File: config.mk
export PLATFORM = asap7
export DESIGN_NAME = round_robin_arbiter
export DESIGN_NICKNAME = d
export VERILOG_FILES = /design/src/rtl/round_robin_arbiter.sv
export SDC_FILE = /design/constraint.sdc
export NUM_CORES = 1
export LEC_CHECK = 0
export BUFFER_PORTS_ARGS = -buffer_cell BUFx2_ASAP7_75t_R
export CAP_MARGIN = 40
export CORE_UTILIZATION = 40
export CORNER = TC
export CTS_BUF_LIST = BUFx16f_ASAP7_75t_R
export CTS_CLUSTER_DIAMETER = 25
export DETAILED_ROUTE_END_ITERATION = 8
export GPL_TIMING_DRIVEN = 0
export HOLD_SLACK_MARGIN = 6.0
export PLACE_DENSITY = 0.57
export SETUP_SLACK_MARGIN = 30.0
export SLEW_MARGIN = 20
export SYNTH_ARGS = -nofsm -noshare
export SYNTH_HDL_FRONTEND = slang
export SYNTH_SLANG_ARGS = --single-unit
File: constraint.sdc
# times in ps, capacitances in fF
create_clock -name clk -period 590 [get_ports clk]
set_input_delay 29.5 -clock clk [delete_from_list [all_inputs] [get_ports clk]]
set_output_delay 29.5 -clock clk [all_outputs]
set_load 2 [all_outputs]
File: src/rtl/round_robin_arbiter.sv
// Purpose: round-robin arbiter that hands one shared resource to one of WIDTH requesters at a time.
// Latency: a grant is registered one cycle after the request is seen. Every release is followed by one idle cycle.
// Backpressure: requests wait for as long as the resource is held. The holder is never pre-empted.
//
// Ports:
//   clk, reset        rising-edge clock, synchronous active-high reset
//   req[WIDTH]        level-sensitive request per requester
//   done              holder releases the resource (only looked at while granting)
//   grant[WIDTH]      registered one-hot grant, all-zero when idle
//   grant_idx         binary index of the holder, 0 when idle
//   grant_valid       high while a grant is held
//   timeout           one-cycle pulse after a forced release
// Optional feature: define ARB_TIMEOUT_EN to bound a grant to MAX_HOLD cycles.
// Without it, timeout is tied low and MAX_HOLD has no effect.
module round_robin_arbiter #(
    parameter int WIDTH     = 16,
    parameter int ADDR_SIZE = $clog2(WIDTH),
    parameter int MAX_HOLD  = 8
) (
    input  logic                 clk,
    input  logic                 reset,
    input  logic [WIDTH-1:0]     req,
    input  logic                 done,
    output logic [WIDTH-1:0]     grant,
    output logic [ADDR_SIZE-1:0] grant_idx,
    output logic                 grant_valid,
    output logic                 timeout
);

    if (WIDTH < 2) begin : g_bad_width
        $error("round_robin_arbiter: WIDTH must be >= 2");
    end
    if (MAX_HOLD < 2) begin : g_bad_hold
        $error("round_robin_arbiter: MAX_HOLD must be >= 2");
    end

    localparam logic [0:0] IDLE  = 1'b0;
    localparam logic [0:0] GRANT = 1'b1;

    logic [0:0]           state;
    logic [ADDR_SIZE-1:0] ptr;
    logic [ADDR_SIZE-1:0] pick_idx;
    logic [ADDR_SIZE-1:0] cand;
    logic [ADDR_SIZE-1:0] ptr_after;
    logic                 pick_vld;
    logic                 release_norm;
    logic                 release_any;

    // Modulo-WIDTH add. This works for any WIDTH, including values that are not a power of 2.
    function automatic logic [ADDR_SIZE-1:0] wrap_add(input logic [ADDR_SIZE-1:0] base,
                                                      input int off);
        int sum;
        sum = int'(base) + off;
        if (sum >= WIDTH) begin
            sum = sum - WIDTH;
        end
        return ADDR_SIZE'(sum);
    endfunction

    // The first requester at or after ptr, in circular order, wins.
    always_comb begin
        pick_vld = 1'b0;
        pick_idx = '0;
        cand     = '0;
        for (int i = 0; i < WIDTH; i++) begin
            cand = wrap_add(ptr, i);
            if (!pick_vld && req[cand]) begin
                pick_vld = 1'b1;
                pick_idx = cand;
            end
        end
    end

    // After a release, priority moves to the requester just past the old holder.
    assign ptr_after    = (grant_idx == ADDR_SIZE'(WIDTH - 1)) ? '0 : grant_idx + 1'b1;
    // A done that arrives together with a dropped request still counts as a single release.
    assign release_norm = done | ~req[grant_idx];

`ifdef ARB_TIMEOUT_EN
    localparam int CNT_W = $clog2(MAX_HOLD);

    logic [CNT_W-1:0] hold_cnt;
    logic             hold_expired;

    assign hold_expired = (hold_cnt == CNT_W'(MAX_HOLD - 1));
    assign release_any  = release_norm | hold_expired;

    // hold_cnt stays at zero while idle, so every grant starts counting from 0.
    // A normal release in the expiry cycle wins, and no timeout is reported.
    always_ff @(posedge clk) begin
        if (reset) begin
            hold_cnt <= '0;
            timeout  <= 1'b0;
        end else begin
            timeout <= (state == GRANT) && hold_expired && !release_norm;
            if (state == GRANT && !release_any) begin
                hold_cnt <= hold_cnt + 1'b1;
            end else begin
                hold_cnt <= '0;
            end
        end
    end
`else
    assign release_any = release_norm;
    assign timeout     = 1'b0;
`endif

    always_ff @(posedge clk) begin
        if (reset) begin
            state       <= IDLE;
            ptr         <= '0;
            grant       <= '0;
            grant_idx   <= '0;
            grant_valid <= 1'b0;
        end else if (state == IDLE) begin
            if (pick_vld) begin
                state       <= GRANT;
                grant       <= WIDTH'(1) << pick_idx;
                grant_idx   <= pick_idx;
                grant_valid <= 1'b1;
            end
        end else begin
            // Going back through IDLE forces one disabled cycle between owners.
            if (release_any) begin
                state       <= IDLE;
                grant       <= '0;
                grant_idx   <= '0;
                grant_valid <= 1'b0;
                ptr         <= ptr_after;
            end
        end
    end

endmodule

==> run metrics, run 1 <==
status=complete, no violations; first-pass GRT wire length=2.486 mm; CP max stage delay=approximately 75 ps; fillers=slightly above 800; cells after synthesis=about 530; Total Nets Final=588; IO Pins=41; RSZ-0062 raised after global routing=no; Finished Cell Area=between 60 and 70 sq um; H-tree Lvls=1; 1st-pass router iterations=4; CTS tree=done; Final setup viols=0; syn_area_per_cell=roughly 0.11 sq um; Die ar.=199.9 sq um; Max Fclk=roughly 1.8 GHz; row count=44; Critical Path RT=between 600 and 700 ps; Tcrit/Tclk final=91.79%; area of the multi-input gates=45.55 sq um; syn_nets=approximately 550; critical path buffer and inverter count=4; Crit. path cell count=13; DR iter-0 viols=around 200; WS Path Type=reg2reg; synthesis-to-layout area growth=10.93%; clk slew on worst S/H paths=13 ps; LEAKAGE=58.66 nW; CTS Buf Count=3; placed cells=652; most common cell after layout, fill and taps aside=OR3x1; Port Buffers=38; Worst Setup Start Kind=flip-flop; DP HPWL=1.316 mm; Die Y=14.14 microns; Power Dens Cells=between 10000 and 15000 mW/mm^2; post-route ant nets=0; worst vdd ir=2.482 mV; vias post-DR=~5500; #FFs+latches synth=26; DP Area=between 60 and 70 sq um; Worst Hold Class=in2reg; slew margin rel.=between 70% and 80%; Mapped Area=58.95 sq um; Initial Util=41.02%; Final Skew=3.050 ps; min cycle time layout=541.6 ps; WP data arrival=565 ps; slowest stage cell, crit path=DFFHQNx2; maximum number of pins on one net before global-route repair=15; Slew Limit Fails=0; non-filler cells, final=656; vias in the first global route=between 4000 and 5000; Clock Latency Late Sink=39 ps; Top FF cell, synth=DFFHQNx1; Antenna Cells=0; commonest non-fill, non-tap cells in the layout=OR3x1 (64), BUFx2 (55), OA211x2 (54); crit-path cells=INVx2 -> BUFx2 -> BUFx3 -> OR3x1 -> AND3x1 -> OAI22x1 -> OR4x2 -> OR3x2 -> AO21x1 -> AND3x2 -> BUFx6f -> OR4x1 -> AOI21x1; All-Layer GR Usage=9.759%; grt ovf=0; WHS Path Cells=2; CP max FO=10; CTS Root Cell=BUFx16f; worst slew pin tran=~70 ps; cell count of the worst reg-to-reg path=13; final hold violations=0; register area share after synthesis=12.86%; die width=about 14 microns; post-CTS setup buffers=0; layout cell share with drive strength beyond 1=43.49%; Fin Setup TNS=0 ps; # Max-Cap Violations=0; Util after Layout=approximately 46%; crit end category=flip-flop; Core Area=between 100 and 150 sq um; DR vias/cell=8.422; Warnings, synthesis=1; asr flop ratio synth=0%; Avg WL per Cell=2.482 microns; GP Congestion=0.6366; # clock sinks=26; Top delay family on crit path=simple AND/OR/NAND/NOR gates; Max Buffers Root-to-Sink=2; Register Area=around 7.6 sq um; power consumption=866.0 uW; Routed WL=~1.6 mm; DRC=0; Netlist cell types=a little over 50
## power by group
| part | switching [mW] | internal, mW | leakage [nW] |
|---|---|---|---|
| combinational | 0.395 | 0.333 | 51.3 |
| sequential | 0.00837 | 0.0739 | 5.81 |
| clock | 0.0194 | 0.0357 | 1.59 |
## layer usage
layer / up-vias / GRT usage [%] / wire length, microns / part of all wire [%]
M1: 2053 / - / - / -
M3: 382 / 20.53 / 823 / 51
M2: 3058 / 23.63 / 628 / 39
M7: - / 0 / 0 / 0
M5: 0 / 0.9878 / 23 / 1.4
M6: 0 / 0 / 0 / 0
M4: 32 / 1.672 / 153 / 9.4
## metrics by stage
stage | hold WS (ps) | setup WS, ps
final | 15.71 | 48.42
after global routing | 14.76 | 34.50
after CTS | 15.35 | 42.11
after detailed placement | 55.41 | 40.25
after global placement | 54.94 | 41.69
after floorplan | 50.66 | 87.18
## Yosys cell counts (2+ instances only)
master,instances,area [sq um]
BUFx6f,6,0.8748
OA222x2,2,0.3499
XOR2x2,2,0.3208
AO21x1,26,2.274
AND5x1,2,0.2333
OA22x2,4,0.5832
DFFHQNx1,26,7.582
INVx2,2,0.1166
OA211x2,54,6.299
OR2x2,14,1.225
OR4x1,27,2.756
NOR3x1,3,0.4811
OA21x2,24,2.449
INVx1,44,1.925
AND3x1,18,1.575
OAI22x1,4,0.5832
NAND2x2,7,1.021
BUFx2,18,1.312
AND3x2,2,0.2041
AO22x1,3,0.3937
BUFx3,4,0.3499
AOI22x1,5,0.7290
AOI21x1,16,1.866
AND2x2,23,2.012
NAND2x1,38,3.324
OR3x1,64,5.599
XNOR2x1,3,0.5249
NOR2x2,2,0.2916
AO211x2,2,0.4666
OR5x1,9,1.050
NOR2x1,13,1.137
OAI21x1,5,0.5832
BUFx12f,4,1.050
OA33x2,9,1.312
AO22x2,2,0.2916
OR3x2,3,0.3062
NAND3x1,8,1.283
XNOR2x2,11,1.764
AO32x1,5,0.5832
## cell type report
| type | count | area share [%] |
|---|---|---|
| multi-input combinational | 419 | 69.65 |
| sequential | 26 | 11.62 |
| buffer | 33 | 5.686 |
| timing repair buffer | 38 | 4.236 |
| tap | 88 | 3.924 |
| inverter | 47 | 3.255 |
| clock buffer | 3 | 1.472 |
| clock inverter | 1 | 0.08919 |
| tie | 1 | 0.06689 |
## flip-flops by register name, indices dropped and copies added, names as in the netlist
| register | cells |
|---|---|
| grant_idx | 4 |
| state | 1 |
| ptr | 4 |
| grant_valid | 1 |
| grant | 16 |
## cell families (layout without fill, tap and decap cells)
group | after synthesis | count (layout) | synth area share (%)
other | 1 | 1 | 0.07420
AND/OR/NAND/NOR | 238 | 238 | 39.77
AO/OA/AOI/OAI | 165 | 165 | 32.97
buffers and inverters | 80 | 122 | 9.894
XOR/XNOR | 16 | 16 | 4.427
flip-flops | 26 | 26 | 12.86
## timing repair
action | in CTS | in global routing
gates resized for setup | 0 | 3
endpoints found under the setup margin | 0 | 15
hold buffers | 0 | 0
## final timing paths
| path | from | end | slack (ps) |
|---|---|---|---|
| max | ptr[0] | grant[7] | 48 |
| min | reset | grant[4] | 16 |
| max reg2reg | ptr[0] | grant[7] | 48 |
| min reg2reg | grant[13] | grant[13] | 64 |
Power figures use the tool's default switching activity.
==> inputs of run 2 (changes only) <==
ABC_AREA = 1   (was not set)
CORE_ASPECT_RATIO = 1.25   (was not set)
==> run 2 against run 1 <==
Effect of this change:
- power grew 18%
- clock power shrank 3%
- non-clock buffer count grew 54
- synthesized area grew 7.3%
- first-iteration DRC count shrank 83%
- worst hold slack gained 4.6 ps
- die area grew 6.4%
- largest power group unchanged
==> run metrics, run 2 <==
grt ovf=0; Synth area leader=NAND2x1; count of hold-fix buffers inserted at cts=0; status=complete, no violations; CP max stage delay=61 ps; register area share after synthesis=a little under an eighth; Core Area=about 150 sq um; H-tree Lvls=1; synthesis-to-layout area growth=28.91%; # Max-Cap Violations=0; wire length on M3=~840 microns; most common cell after layout, fill and taps aside=NAND2x1; Top delay family on crit path=simple AND/OR/NAND/NOR gates; first-pass GRT wire length=2.362 mm; cells after synthesis=565; Total Nets Final=about 690; M2 Wirelength=between 500 and 600 microns; critical path buffer and inverter count=6; WP data arrival=582 ps; crit-path cells=INVx2 -> BUFx6f -> BUFx12f -> NAND2x2 -> AOI21x1 -> BUFx3 -> OAI21x1 -> AO21x1 -> OA21x2 -> BUFx4f -> NAND3x2 -> BUFx3 -> NOR2x2 -> AND3x1 -> OAI21x1 -> NAND2x1 -> NOR2x1 -> NAND2x1 -> NOR2x1 -> NAND3x1 -> NOR3x2 -> NAND3x1 -> AOI21x1; clk slew on worst S/H paths=11 ps; die width=13.25 microns; Reg with most FFs=grant; Final Worst Setup Slack=37.63 ps; Max Buffers Root-to-Sink=2; Top Metal Used=M5; slowest stage cell, crit path=DFFHQNx1; asr flop ratio synth=0%; row count=51; LEAKAGE=73.44 nW; Antenna Cells=0; Critical Path RT=620 ps; Routed WL=1.485 mm; Max Fclk=1.810 GHz; min cycle time layout=552.4 ps; slew margin rel.=80.02%; DR iter-0 viols=33; #FFs+latches synth=26; Synth top area share=12.31%; Avg WL per Cell=1.919 microns; GP Congestion=around 0.57; CP max FO=8; Power Dens Cells=12510 mW/mm^2; DP HPWL=roughly 1.2 mm; Fin Setup TNS=0 ps; CTS Root Cell=BUFx16f; Port Buffers=38; most frequent cell after synthesis=NAND2x1; synth top area cells=NAND2x1 (12%), DFFHQNx1 (12%), NAND3x1 (11%), AOI21x1 (11%), NOR2x1 (10%); Warnings, synthesis=1; post-route ant nets=0; Die ar.=212.7 sq um; DRC=0; Final Skew=roughly 1.8 ps; layout cell share with drive strength beyond 1=39.14%; Largest regs=grant (16), grant_idx (4), ptr (4); vias post-DR=4974; IO Pins=41; RSZ-0062 raised after global routing=yes; Tcrit/Tclk final=between 90% and 100%; Initial Util=41.09%; Final setup viols=0; syn_nets=584; crit end category=flip-flop; Clock Latency Late Sink=37 ps; Slew Limit Fails=0; Worst Setup Start Kind=flip-flop; All-Layer GR Usage=about 8.5%; pre-CTS setup slack=-67.53 ps; CTS Buf Count=3; # clock sinks=26; Top FF cell, synth=DFFHQNx1; placed cells=705; DR vias/cell=around 6.4; CTS tree=done; Util after Layout=roughly 53%; Mapped Area=between 60 and 70 sq um; commonest non-fill, non-tap cells in the layout=NAND2x1 (65), INVx1 (61), AOI21x1 (59); routed wl M4=76 microns; Netlist cell types=39; commonest cells in the netlist=NAND2x1 (89), NOR2x1 (74), INVx1 (72), AOI21x1 (59), NAND3x1 (45); 1st-pass router iterations=2; maximum number of pins on one net before global-route repair=14; worst vdd ir=5.605 mV; WS Path Type=reg2reg; worst slew pin tran=63.92 ps; syn_area_per_cell=approximately 0.11 sq um; Die Y=around 16 microns; max reg flops=16; non-filler cells, final=774; power consumption=approximately 1 mW; vias in the first global route=4759; Worst Hold Class=in2reg; final hold violations=0
## run 2: changes by cell type in the layout (fill, tap and decap cells not counted), sizes merged, moves of 30 or more
cell   before  now
NOR2       15   80
NAND2      45   91
OA211      54    2
OAI21       5   35
OR3        67    6
BUF        74  128
NAND3       8   50
AOI21      16   59
## run 2: area by class of cell
cell class	instances	area (sq um)
buffer	22	2.858
inverter	76	3.616
multi-input combinational	441	54.02
tap	102	2.974
timing repair buffer	103	9.477
sequential	26	7.582
fill	875	72.39
tie	1	0.04374
clock buffer	3	0.9623
## run 2: worst paths after layout
| path | start | endpoint | slack [ps] | cells after the start |
|---|---|---|---|---|
| hold / removal | reset | grant[15] | 20 | 2 |
| setup reg to reg | ptr[0] | grant[10] | 38 | 23 |
| setup / recovery | ptr[0] | grant[10] | 38 | 23 |
| hold reg to reg | grant_valid | grant_valid | 54 | 1 |
## run 2: cell families after synthesis
kind of cell,Yosys count,synth area share (%)
XOR/XNOR,13,3.296
AND/OR/NAND/NOR,279,49.86
flip-flops,26,11.99
buffers and inverters,98,8.714
AO/OA/AOI/OAI,148,26.07
other,1,0.06916
## run 2: power breakdown
group          switching (mW)  internal [mW]
logic                   0.542          0.347
clock network          0.0181         0.0353
registers             0.00529         0.0721
total                   0.566          0.455
## run 2: metal layers
| metal | track usage [%] | vias to the layer above |
|---|---|---|
| M7 | 0 | - |
| M6 | 0 | 0 |
| M5 | 1.350 | 0 |
| M4 | 1.131 | 28 |
| M3 | 20.13 | 180 |
| M2 | 17.92 | 2713 |
| M1 | - | 2053 |
## run 2: stage by stage
step	hold WS [ps]	cell area, sq um
after floorplan	51.96	63.51
after global placement	54.10	69.26
after detailed placement	54.50	69.26
after CTS	20.61	78.18
after global routing	20.82	81.53
final	20.32	81.53
## run 2: worst reg2reg max path, stage delays in order (launching register included)
cell	delay, ps
DFFHQNx1	61
INVx2	19
BUFx6f	25
BUFx12f	23
NAND2x2	15
AOI21x1	15
BUFx3	23
OAI21x1	15
AO21x1	25
OA21x2	28
BUFx4f	25
NAND3x2	16
BUFx3	24
NOR2x2	13
AND3x1	34
OAI21x1	14
NAND2x1	20
NOR2x1	15
NAND2x1	17
NOR2x1	14
NAND3x1	24
NOR3x2	39
NAND3x1	30
AOI21x1	13
## run 2: timing repair
| action | CTS | global route |
|---|---|---|
| setup buffers | 46 | 17 |
| gates cloned | 3 | 0 |
| endpoints found under the setup margin | 21 | 20 |
| resized for setup | 66 | 37 |
| pin swaps | 45 | 37 |
==> inputs of run 3 (changes only) <==
CTS_BUF_LIST = BUFx2_ASAP7_75t_R   (was BUFx16f_ASAP7_75t_R)
CTS_CLUSTER_SIZE = 40   (was not set)
SKIP_CTS_REPAIR_TIMING = 1   (was not set)
==> run 3 against run 2 <==
Effect of this change:
- clock skew up 2.8 ps
- critical path type unchanged
- power down 5.5%
- largest power group unchanged
- global-route usage down 0.61 points
- register-to-register slack worse by 32 ps
- critical endpoint is now grant[13]
- die area unchanged
==> run metrics, run 3 (same netlist as run 2, synthesis figures left out) <==
post-route ant nets=0; final hold violations=0; Worst Setup SP=ptr[0]; worst slew pin tran=70.24 ps; Most common cell on crit path=NAND3x1; maximum number of pins on one net before global-route repair=14; hold_sp=reset; Worst R2R Start=ptr[0]; crit-path cells=INVx2 -> BUFx6f -> BUFx12f -> BUFx4f -> NAND2x2 -> AOI21x1 -> OAI21x1 -> AOI21x1 -> NOR2x2 -> BUFx3 -> NAND3x1 -> NOR3x1 -> NAND3x2 -> NOR3x2 -> NAND3x2 -> NOR3x2 -> NAND3x1 -> BUFx3 -> NAND3x1 -> NOR3x1 -> NOR2x2 -> NAND3x1 -> AOI21x1; power consumption=approximately 960 uW; All-Layer GR Usage=7.903%; synthesis-to-layout area growth=25.61%; CP max stage delay=72 ps; Total Nets Final=706; grt ovf=0; # Max-Cap Violations=0; Avg WL per Cell=1.860 microns; Slew Limit Fails=0; Critical Path RT=between 600 and 700 ps; WS Path Type=reg2reg; IO Pins=41; Worst Setup EP=grant[13]; CP max FO=6; WHS Path Cells=3; Max Buffers Root-to-Sink=2; layout cell share with drive strength beyond 1=35.04%; status=complete, no violations; Power Dens Cells=12140 mW/mm^2; WP data arrival=634 ps; Largest regs=grant (16), grant_idx (4), ptr (4); slew margin rel.=78.05%; vias in the first global route=4444; Worst Hold Class=in2reg; Antenna Cells=0; die width=approximately 13 microns; Crit Reg-Reg Endpoint=grant[13]; row count=51; CTS Root Cell=BUFx2; crit end category=flip-flop; Die Y=16.06 microns; Routed WL=1.464 mm; Final Worst Setup Slack=5.471 ps; # clock sinks=26; H-tree Lvls=1; vias post-DR=5021; max reg flops=16; Initial Util=41.09%; Final setup viols=0; RSZ-0062 raised after global routing=yes; worst vdd ir=between 5 and 6 mV; min cycle time layout=584.5 ps; DP HPWL=1.169 mm; slowest stage cell, crit path=DFFHQNx1; non-filler cells, final=787; placed cells=705; CTS tree=done; Die ar.=roughly 210 sq um; DR iter-0 viols=33; Fin Setup TNS=0 ps; Tcrit/Tclk final=99.07%; Port Buffers=38; Worst R2R Setup Slack=5 ps; DRC=0; most common cell after layout, fill and taps aside=NAND2x1; Worst Setup Start Kind=flip-flop; Final Skew=4.631 ps; Core Area=153.9 sq um; 1st-pass router iterations=3; DR vias/cell=6.380; Max Fclk=1.711 GHz; clk slew on worst S/H paths=42 ps; cell count of the worst reg-to-reg path=23; Reg with most FFs=grant; GP Congestion=around 0.57; commonest non-fill, non-tap cells in the layout=NAND2x1 (80), BUFx3 (68), INVx1 (66), NOR2x1 (66), AOI21x1 (59); pre-CTS setup slack=-67.53 ps; Clock Latency Late Sink=roughly 50 ps; Util after Layout=between 50% and 60%; first-pass GRT wire length=2.191 mm; CTS Buf Count=3; LEAKAGE=70.62 nW
[run 3: changes by cell type in the layout (fill, tap and decap cells not counted), sizes merged]
cell / delta
BUF: +13
XOR2: +1
NAND3: -1
[run 3: routing by layer]
layer,vias up,track usage (%),routed length (microns)
M3,147,18.53,818
M6,0,0,0
M7,-,0,0
M5,0,1.274,27
M2,2773,16.77,568
M1,2077,-,-
M4,24,1.075,50
[run 3: stage by stage]
stage	hold slack, ps	instance area [sq um]
after floorplan	51.96	63.51
after global placement	54.10	69.26
after detailed placement	54.50	69.26
after CTS	-1.255	69.47
after global routing	12.22	79.45
final	14.82	79.45
[run 3: critical path, delay by kind of cell (launching register included)]
| kind | cells | cell delay, ps |
|---|---|---|
| flip-flops | 1 | 72 |
| buffers and inverters | 6 | 125 |
| AO/OA/AOI/OAI | 4 | 71 |
| AND/OR/NAND/NOR | 13 | 309 |
[run 3: area by class of cell]
type                    instances  area [sq um]
tie cells                       1       0.04374
repair buffers                116         10.22
inverters                      76         3.499
clock buffers                   3        0.2187
multi-input cells             441         52.27
flip-flops and latches         26         7.582
fillers                       868         74.47
plain buffers                  22         2.639
well taps                     102         2.974
[run 3: worst min-delay path by stage]
stage	end	slack, ps
after global routing	grant[8]	12
after floorplan	grant_valid	52
after global placement	grant_valid	54
final	grant[7]	15
after CTS	grant[5]	-1
after detailed placement	grant_valid	55
[run 3: power by group]
part           leakage, nW  total (mW)  switching, mW  internal (mW)
logic                 64.7       0.868          0.527          0.341
registers             5.75      0.0764        0.00560         0.0708
clock network        0.205      0.0203         0.0149        0.00535
total                 70.6       0.965          0.547          0.417
